--- src/rtl/fifo_rd_stream.sv ---
// fifo_rd_stream: pops a registered-read FIFO and re-presents its words as a valid/ready stream.
// Define FIFO_RD_STREAM_STATS_EN to add saturating stat_words / stat_stalls counters.
module fifo_rd_stream #(
  parameter int DATA_WIDTH = 4,
  parameter int BUF_DEPTH  = 2
) (
  input  logic                  clk,
  input  logic                  rst_n,
  output logic                  fifo_rd_en,
  input  logic [DATA_WIDTH-1:0] fifo_rd_data,
  input  logic                  fifo_rd_empty,
  output logic                  m_valid,
  output logic [DATA_WIDTH-1:0] m_data,
  input  logic                  m_ready
`ifdef FIFO_RD_STREAM_STATS_EN
  ,
  output logic [31:0]           stat_words,
  output logic [31:0]           stat_stalls
`endif
);

  generate
    if (BUF_DEPTH != 2) begin : g_bad_depth
      $error("fifo_rd_stream: BUF_DEPTH must be 2");
    end
  endgenerate

  logic [1:0]            r_occ;
  logic                  r_in_flight;
  logic [DATA_WIDTH-1:0] r_buf   [BUF_DEPTH];
  logic [DATA_WIDTH-1:0] w_shift [BUF_DEPTH];
  logic                  w_fire;
  logic [2:0]            w_level;
  logic [1:0]            w_wr_idx;

  assign m_valid  = (r_occ != 2'd0);
  assign m_data   = r_buf[0];
  assign w_fire   = m_valid & m_ready;
  // Words owed to the buffer after this edge: held + arriving - leaving.
  assign w_level  = {1'b0, r_occ} + {2'b00, r_in_flight} - {2'b00, w_fire};
  assign fifo_rd_en = rst_n & ~fifo_rd_empty & (w_level < 3'd2);
  assign w_wr_idx = r_occ - {1'b0, w_fire};

  genvar gi;
  generate
    for (gi = 0; gi < BUF_DEPTH; gi++) begin : g_shift
      if (gi == BUF_DEPTH - 1) begin : g_last
        assign w_shift[gi] = r_buf[gi];
      end else begin : g_mid
        assign w_shift[gi] = r_buf[gi + 1];
      end
    end
  endgenerate

  always_ff @(posedge clk or negedge rst_n) begin
    if (!rst_n) begin
      r_occ       <= 2'd0;
      r_in_flight <= 1'b0;
      for (int i = 0; i < BUF_DEPTH; i++) begin
        r_buf[i] <= '0;
      end
    end else begin
      r_in_flight <= fifo_rd_en;
      r_occ       <= r_occ + {1'b0, r_in_flight} - {1'b0, w_fire};
      // The arriving word lands behind whatever survives this edge's pop.
      for (int i = 0; i < BUF_DEPTH; i++) begin
        if (r_in_flight && (w_wr_idx == 2'(i))) begin
          r_buf[i] <= fifo_rd_data;
        end else if (w_fire) begin
          r_buf[i] <= w_shift[i];
        end
      end
    end
  end

  assert property (@(posedge clk) disable iff (!rst_n)
    ({1'b0, r_occ} + {2'b00, r_in_flight}) <= 3'd2);

`ifdef FIFO_RD_STREAM_STATS_EN
  logic [31:0] r_words;
  logic [31:0] r_stalls;

  always_ff @(posedge clk or negedge rst_n) begin
    if (!rst_n) begin
      r_words  <= 32'd0;
      r_stalls <= 32'd0;
    end else begin
      if (w_fire && (r_words != 32'hFFFF_FFFF)) begin
        r_words <= r_words + 32'd1;
      end
      if (m_valid && !m_ready && (r_stalls != 32'hFFFF_FFFF)) begin
        r_stalls <= r_stalls + 32'd1;
      end
    end
  end

  assign stat_words  = r_words;
  assign stat_stalls = r_stalls;
`endif

endmodule
--- config.mk ---
export PLATFORM = asap7
export DESIGN_NAME = fifo_rd_stream
export DESIGN_NICKNAME = d
export VERILOG_FILES = /design/src/rtl/fifo_rd_stream.sv
export SDC_FILE = /design/constraint.sdc
export NUM_CORES = 1
export LEC_CHECK = 0
export BUFFER_PORTS_ARGS = -buffer_cell BUFx4_ASAP7_75t_R
export CORE_ASPECT_RATIO = 1.25
export CORE_MARGIN = 1.2
export CORE_UTILIZATION = 33
export CORNER = TC
export CTS_CLUSTER_SIZE = 12
export DETAILED_ROUTE_END_ITERATION = 12
export PLACE_DENSITY = 0.57
export SETUP_SLACK_MARGIN = 50.0
export SYNTH_ARGS = -nofsm -noshare
export SYNTH_HDL_FRONTEND = slang
export SYNTH_SLANG_ARGS = --single-unit
--- constraint.sdc ---
# times in ps, capacitances in fF
create_clock -name clk -period 235 [get_ports clk]
set_input_delay 11.75 -clock clk [delete_from_list [all_inputs] [get_ports clk]]
set_output_delay 11.75 -clock clk [all_outputs]
set_load 3 [all_outputs]
==> summary.md, run 1 <==
| Metric | Value |
|---|---|
| Final hold vios | `0` |
| Mean Syn Cell Area | `0.142 µm²` |
| Clock latency on the worst-skew pair | `40 ps` |
| Routed via count | `657` |
| CTS sink count | `11` |
| Die X | `7.14 µm` |
| Actual slew at the worst max-slew pin | `54.8 ps` |
| Gr busiest metal | `M3` |
| Non-filler instance count after layout | `142` |
| Fin crit share | `0.989` |
| M3 Resource Use GR | `0.0759` |
| Mapped Cells | `65` |
| Drt pass-1 iters | `2` |
| Critical Path AT | `221 ps` |
| RePlAce Congestion | `0.458` |
| Worst r2r src | `r_occ[1]` |
| Area share of xor/xnor cells in the synthesized design | `0.0346` |
| Final ANT Viol Nets | `0` |
| Status | `completed` |
| Vias in the first global route | `634` |
| CTS tree | `done` |
| Main combinational cell family by area after synthesis | `compound AO/OA/AOI/OAI gates` |
| Compound-cell area share of the yosys netlist | `0.206` |
| Gr usage total | `0.0385` |
| DP Area | `11.9 µm²` |
| Max IR drop VDD | `0.00889 V` |
| Max-cap viol count | `0` |
| DP Wirelength | `124 µm` |
| Dpl ws | `27.6 ps` |
| M2 usage | `0.0736` |
| Cell Rows | `21` |
| Yosys reg bits | `11` |
| Core area | `26.3 µm²` |
| PD cells | `22800 nW/µm²` |
| RSZ-0062 raised after global routing | `yes` |
| Slew Limit Fails | `0` |
| Cell Area, Synth | `9.26 µm²` |
| Synthesis-to-layout area growth | `45.7%` |
| Crit Path Class | `flop to output pin` |
| Rel. slew slack | `0.829` |
| First-pass GRT wire length | `279 µm` |
| Startpoint types | `flop` |
| Primary FF master, synth | `DFFASRHQNx1` |
| Post-synth ARST share | `1.00` |
| Effective utilization at floorplan | `0.352` |
| Die footprint | `59.4 µm²` |
| WHS | `8.25 ps` |
| Clock Tree Root | `BUFx2` |
| Starting DRT DRC Count | `1` |
| Sequential share of the synthesized area | `0.450` |
| Die height | `8.32 µm` |
| Setup-failing EPs final | `0` |
| I/O pin cnt | `14` |
| Diodes inserted | `0` |
| Synth Warn # | `1` |
| Post-synth top area share | `0.450` |
| Clk_skew | `2.50 ps` |
| Nets | `109` |
| CTS Buf Count | `3` |
| Pleak | `9.71 nW` |
| CP Max Fanout | `5` |
| Post-Place Cells | `125` |
| Share of cells above drive strength 1 | `0.480` |
| Post-Route WL | `166 µm` |
| Port Buffers | `13` |
| Overflow after GRT | `0` |
| Top post-synthesis cells by count | `INVx1, DFFASRHQNx1, AO21x1, AND3x1` |
| Clock-pin transition on the worst setup and hold timing paths | `21 ps` |
| Worst hold path type | `input pin to async pin` |
| Largest net degree at the start of global routing | `12` |
| CP required | `223 ps` |
| DRC Markers | `0` |
| Finished Cell Area | `13.5 µm²` |
| Simple-Gate Fraction of Synth Area | `0.184` |
| PnR worst setup slack | `2.58 ps` |
| Most common cell in the netlist | `INVx1` |
| Leading area contributor after synthesis | `DFFASRHQNx1` |
| CTS H-tree lvls | `1` |
| GR Layer Usage M4 | `0.0192` |
| Top cells by area, synth | `DFFASRHQNx1, AO21x1, AOI211x1` |
| Wire length per cell | `1.17 µm` |
| Max Freq | `4300 MHz` |
| Vias/cell | `4.63` |
| Crit path launch | `r_occ[0]` |
| Distinct cell type count after synthesis | `18` |
| Crit end category | `output pin` |
| Clock buffer depth | `2` |
| Minimum clock period | `232 ps` |
| Synthesized-area fraction occupied by adder cells | `0` |
## cells in the final DEF (no fill, tap or decap), types with 2 or more instances in the layout
cell,instances
INVx1,11
BUFx4,11
DFFASRHQNx1,11
TIEHIx1,11
BUFx2,10
AO21x1,8
AND3x1,6
BUFx3,6
AOI211x1,4
BUFx6f,4
NAND2x2,3
OA21x2,3
OR4x2,2
AO21x2,2
## cell type report
class                      instances  area (µm²)
tap                               42        1.22
sequential                        11        4.17
fill                             155        12.8
inverter                          12       0.539
multi-input combinational         35        4.11
timing repair buffer              27        2.67
tie                               11       0.481
clock buffer                       4       0.292
## power by group
part	leakage (nW)	total [mW]	internal, mW	switching [mW]
clock network	0.273	0.0356	0.0172	0.0184
logic	7.52	0.165	0.0958	0.0693
registers	1.92	0.107	0.0888	0.0185
total	9.71	0.308	0.202	0.106
## stage by stage
step | power [mW] | utilization | TNS (ps)
floorplan | 0.228 | - | 0
global placement | 0.250 | 0.451 | 0
detailed placement | 0.251 | 0.451 | 0
CTS | 0.307 | 0.504 | -1.51
global route | 0.321 | 0.512 | -5.34
finish | 0.308 | 0.512 | 0
## cells by family (layout without fill, tap and decap cells)
group,after synthesis,count (layout)
other,1,11
buffers and inverters,18,43
AND/OR/NAND/NOR,16,16
flip-flops,11,11
XOR/XNOR,2,2
AO/OA/AOI/OAI,17,17
## final timing paths
check | slack [ps] | depth (start not counted) | to
max in group asynchronous | 209 | 3 | r_in_flight
setup reg to reg | 17 | 5 | r_buf[0]
setup / recovery | 3 | 4 | fifo_rd_en
min in group clk | 9 | 3 | r_in_flight
hold reg to reg | 75 | 2 | r_buf[0]
hold / removal | 8 | 3 | m_data[2]
## layer usage
layer	wire, µm	part of all wire
M3	82	0.49
M2	59	0.36
M4	15	0.090
M7	0	0
M5	8	0.048
M6	0	0
## flip-flops by register name (all words and copies together) (netlist names)
name         flops
m_data           4
r_buf            4
r_in_flight      1
r_occ            2
## worst max-delay path, stage by stage (launching register included)
cell         delay (ps)
DFFASRHQNx1          75
OA21x2               32
AO21x1               27
AND3x4               27
BUFx6f               18
## what timing repair did
action                     in CTS  in global routing
resized for setup               5                  2
setup buffers                   6                  1
pin swaps                      10                  5
setup endpoints to repair      11                 12
hold buffers                    6                  0
hold endpoints to repair       15                  0
No activity file was read; power rests on OpenSTA's default activity.
==> run 2: changes to the inputs <==
Settings changed: PLACE_DENSITY 0.57 to unset, PLACE_DENSITY_LB_ADDON set to 0.12.
==> summary.md, run 2 (synthesized netlist as in run 1, its figures left out) <==
| Metric | Value |
|---|---|
| Final hold vios | `0` |
| Actual slew at the worst max-slew pin | `54.3 ps` |
| Dpl ws | `27.1 ps` |
| Synthesis-to-layout area growth | `46.0%` |
| Final ANT Viol Nets | `0` |
| Max-cap viol count | `0` |
| Setup-failing EPs final | `0` |
| Setup TNS Final | `0 ps` |
| Nets | `110` |
| Slew Limit Fails | `0` |
| Vias/cell | `4.76` |
| Drt pass-1 iters | `1` |
| M4 wire length | `12 µm` |
| Share of cells above drive strength 1 | `0.475` |
| Gr usage total | `0.0394` |
| Routed via count | `681` |
| Comb pwr share | `0.556` |
| Clk_skew | `2.86 ps` |
| Rel. slew slack | `0.830` |
| Overflow after GRT | `0` |
| Crit Path Class | `flop to flop` |
| RSZ-0062 raised after global routing | `yes` |
| Max IR drop VDD | `0.00938 V` |
| Crit end category | `flop` |
| RePlAce Congestion | `0.472` |
| Cell Rows | `21` |
| Critical Path AT | `256 ps` |
| PD cells | `23800 nW/µm²` |
| Clock-pin transition on the worst setup and hold timing paths | `22 ps` |
| Crit path launch | `r_occ[0]` |
| CTS sink count | `11` |
| Starting DRT DRC Count | `0` |
| Port Buffers | `13` |
| Minimum clock period | `233 ps` |
| Largest net degree at the start of global routing | `12` |
| Internal Power | `0.212 mW` |
| First-pass GRT wire length | `283 µm` |
| PnR worst setup slack | `2.42 ps` |
| Pleak | `9.45 nW` |
| Switch share | `0.341` |
| Clock Tree Root | `BUFx2` |
| DP Area | `11.9 µm²` |
| Die X | `7.14 µm` |
| M2 Routed Length | `65 µm` |
| Core area | `26.3 µm²` |
| Die height | `8.32 µm` |
| CP Max Fanout | `5` |
| Clock buffer depth | `2` |
| CP required | `259 ps` |
| Worst r2r src | `r_occ[0]` |
| CTS Buf Count | `3` |
| DP Wirelength | `125 µm` |
| Max Freq | `4300 MHz` |
| DRC Markers | `0` |
| CTS tree | `done` |
| Post-Route WL | `172 µm` |
| Diodes inserted | `0` |
| Most frequent cells in the layout | `INVx1, BUFx4, DFFASRHQNx1, TIEHIx1, BUFx2` |
| I/O pin cnt | `14` |
| P_sw | `0.109 mW` |
| Startpoint types | `flop` |
| Status | `completed` |
| Die footprint | `59.4 µm²` |
| Wire length per cell | `1.20 µm` |
| Vias in the first global route | `663` |
| WHS | `6.99 ps` |
| Fin crit share | `0.990` |
| CTS H-tree lvls | `1` |
| Effective utilization at floorplan | `0.352` |
| DR WL M3 | `85 µm` |
| Flop pwr share | `0.330` |
| Worst hold path type | `input pin to async pin` |
| Clock power share | `0.113` |
| Finished Cell Area | `13.5 µm²` |
| Clock latency on the worst-skew pair | `41 ps` |
[run 2: cell types whose count changed in the layout (fill, tap and decap cells not counted)]
cell / delta
NOR2x2: -1
NOR2x1: +1
BUFx3: +1
[run 2: timing repair]
item                                    4_1_cts  5_1_grt
endpoints found under the setup margin       11       11
pin swaps                                     5        3
hold endpoints to repair                     15        0
gates resized for setup                       7        1
setup buffers                                 7        1
hold buffers                                  6        0
[run 2: layout make-up]
class                   instances  area (µm²)
clock buffers                   4       0.292
fillers                       143        12.8
inverters                      12       0.539
multi-input cells              35        4.05
flip-flops and latches         11        4.17
well taps                      42        1.22
tie cells                      11       0.481
repair buffers                 28        2.76
[run 2: layer usage]
metal  vias up  part of all wire  global-route usage
M1         269                 -                   -
M2         373              0.38              0.0775
M3          29              0.49              0.0770
M4          10             0.070              0.0178
M5           0             0.047              0.0216
M6           0                 0                   0
M7           -                 0                   0
[run 2: path summary, 6_finish.rpt]
check,cells after the start,slack [ps],end
max,5,2,r_buf[2]
min,3,7,m_data[0]
max reg2reg,5,2,r_buf[2]
min reg2reg,2,74,r_buf[2]
max in group asynchronous,3,209,r_buf[1]
min in group clk,3,8,r_in_flight
[run 2: worst max-delay path, stage by stage, from the launching register on]
cell	delay, ps
DFFASRHQNx1	73
BUFx3	29
BUFx6f	17
OR4x2	53
NAND2x2	20
OA21x2	24
[run 2: through the flow]
stage,instances,total power [mW],utilization
floorplan,75,0.228,-
CTS,142,0.319,0.509
finish,143,0.321,0.513
detailed placement,125,0.251,0.451
global route,143,0.335,0.513
global placement,125,0.251,0.451
[run 2: power groups by stage]
stage | Sequential, mW | Combinational [mW] | Clock, mW
finish | 0.106 | 0.179 | 0.0364
global route | 0.108 | 0.188 | 0.0385
floorplan | 0.105 | 0.123 | 0
global placement | 0.110 | 0.140 | 0
detailed placement | 0.110 | 0.141 | 0
CTS | 0.106 | 0.176 | 0.0368
==> run 3: changes to the inputs <==
Settings changed: PLACE_DENSITY_LB_ADDON 0.12 to unset.
==> summary.md, run 3 (synthesized netlist as in run 1, its figures left out) <==
| Metric | Value |
|---|---|
| Cell Rows | `21` |
| M3 Resource Use GR | `0.0764` |
| M2 usage | `0.0646` |
| Status | `completed` |
| Overflow after GRT | `0` |
| Vias/cell | `4.70` |
| Nets | `109` |
| Post-Route WL | `158 µm` |
| Wire length per cell | `1.11 µm` |
| Slew Limit Fails | `0` |
| Largest net degree at the start of global routing | `12` |
| Effective utilization at floorplan | `0.352` |
| Setup TNS Final | `0 ps` |
| CP required | `223 ps` |
| Actual slew at the worst max-slew pin | `54.7 ps` |
| Diodes inserted | `0` |
| Startpoint types | `flop` |
| Die footprint | `59.4 µm²` |
| Clk_skew | `2.23 ps` |
| M4 wire length | `13 µm` |
| Crit end category | `output pin` |
| GR Layer Usage M4 | `0.0149` |
| Clock buffer depth | `2` |
| Final ANT Viol Nets | `0` |
| Clock-pin transition on the worst setup and hold timing paths | `21 ps` |
| CTS H-tree lvls | `1` |
| DRC Markers | `0` |
| Crit Path Class | `flop to output pin` |
| Max Freq | `4410 MHz` |
| Max IR drop VDD | `0.00875 V` |
| Starting DRT DRC Count | `19` |
| Port Buffers | `13` |
| Clock Tree Root | `BUFx2` |
| Worst hold path type | `input pin to async pin` |
| I/O pin cnt | `14` |
| FILL cells | `147` |
| CTS tree | `done` |
| First-pass GRT wire length | `269 µm` |
| Clock latency on the worst-skew pair | `39 ps` |
| CP Max Fanout | `4` |
| RSZ-0062 raised after global routing | `yes` |
| Share of cells above drive strength 1 | `0.470` |
| Gr busiest metal | `M3` |
| Minimum clock period | `227 ps` |
| PD cells | `23000 nW/µm²` |
| Fin crit share | `0.966` |
| Rel. slew slack | `0.829` |
| Die height | `8.32 µm` |
| CTS Buf Count | `3` |
| Drt pass-1 iters | `2` |
| Gr usage total | `0.0361` |
| Pleak | `9.39 nW` |
| CTS sink count | `11` |
| DP Wirelength | `122 µm` |
| Setup-failing EPs final | `0` |
| M2 Routed Length | `52 µm` |
| Most frequent cells in the layout | `INVx1, BUFx4, DFFASRHQNx1, TIEHIx1, BUFx2` |
| Synthesis-to-layout area growth | `44.4%` |
| Final hold vios | `0` |
| RePlAce Congestion | `0.456` |
| DR WL M3 | `82 µm` |
| Core area | `26.3 µm²` |
| Routed via count | `668` |
| Max-cap viol count | `0` |
| Die X | `7.14 µm` |
| Vias in the first global route | `671` |
| Critical Path AT | `215 ps` |
| WHS | `6.80 ps` |
-- run 3: critical path, stage by stage (launching register included) --
cell         delay, ps
DFFASRHQNx1         71
OA21x2              32
AO21x1              27
AND3x4              27
BUFx6f              18
-- run 3: repair_timing --
action | 4_1_cts | 5_1_grt
hold endpoints to repair | 15 | 0
hold buffers | 6 | 0
pin swaps | 6 | 3
setup buffers | 6 | 1
setup endpoints to repair | 12 | 11
resized for setup | 6 | 0
-- run 3: path summary, 6_finish.rpt --
kind | slack, ps | startpoint | to | depth (start not counted)
max | 8 | r_occ[0] | fifo_rd_en | 4
min | 7 | rst_n | r_in_flight | 3
max reg2reg | 18 | r_occ[1] | r_buf[0] | 5
min reg2reg | 74 | r_buf[2] | r_buf[2] | 2
max in group asynchronous | 210 | rst_n | m_data[1] | 3
min in group clk | 10 | fifo_rd_empty | r_in_flight | 3
-- run 3: where the power goes --
part | internal, mW | switching, mW
combinational | 0.0957 | 0.0701
clock | 0.0172 | 0.0179
sequential | 0.0888 | 0.0173
-- run 3: metrics by stage --
step	worst slack, ps	util	instance area (µm²)	total power [mW]	std cells
2_1_floorplan	34.9	-	9.81	0.228	75
3_5_place_dp	22.7	0.451	11.9	0.251	125
3_3_place_gp	25.1	0.451	11.9	0.249	125
5_1_grt	1.12	0.508	13.4	0.322	142
4_1_cts	4.80	0.504	13.3	0.309	141
6_report	8.08	0.508	13.4	0.307	142
-- run 3: final cells by class --
class / instances / area [µm²] / share of cell area
Clock buffer: 4 / 0.292 / 0.0218
Inverter: 12 / 0.539 / 0.0403
Multi-Input combinational cell: 35 / 4.05 / 0.303
Sequential cell: 11 / 4.17 / 0.312
Tap cell: 42 / 1.22 / 0.0916
Tie cell: 11 / 0.481 / 0.0360
Timing Repair Buffer: 27 / 2.61 / 0.195
-- run 3: routing by layer --
| metal | share of wire | vias up |
|---|---|---|
| M1 | - | 267 |
| M2 | 0.33 | 348 |
| M5 | 0.057 | 0 |
| M6 | 0 | 0 |
| M7 | 0 | - |
| M3 | 0.52 | 42 |
| M4 | 0.082 | 11 |
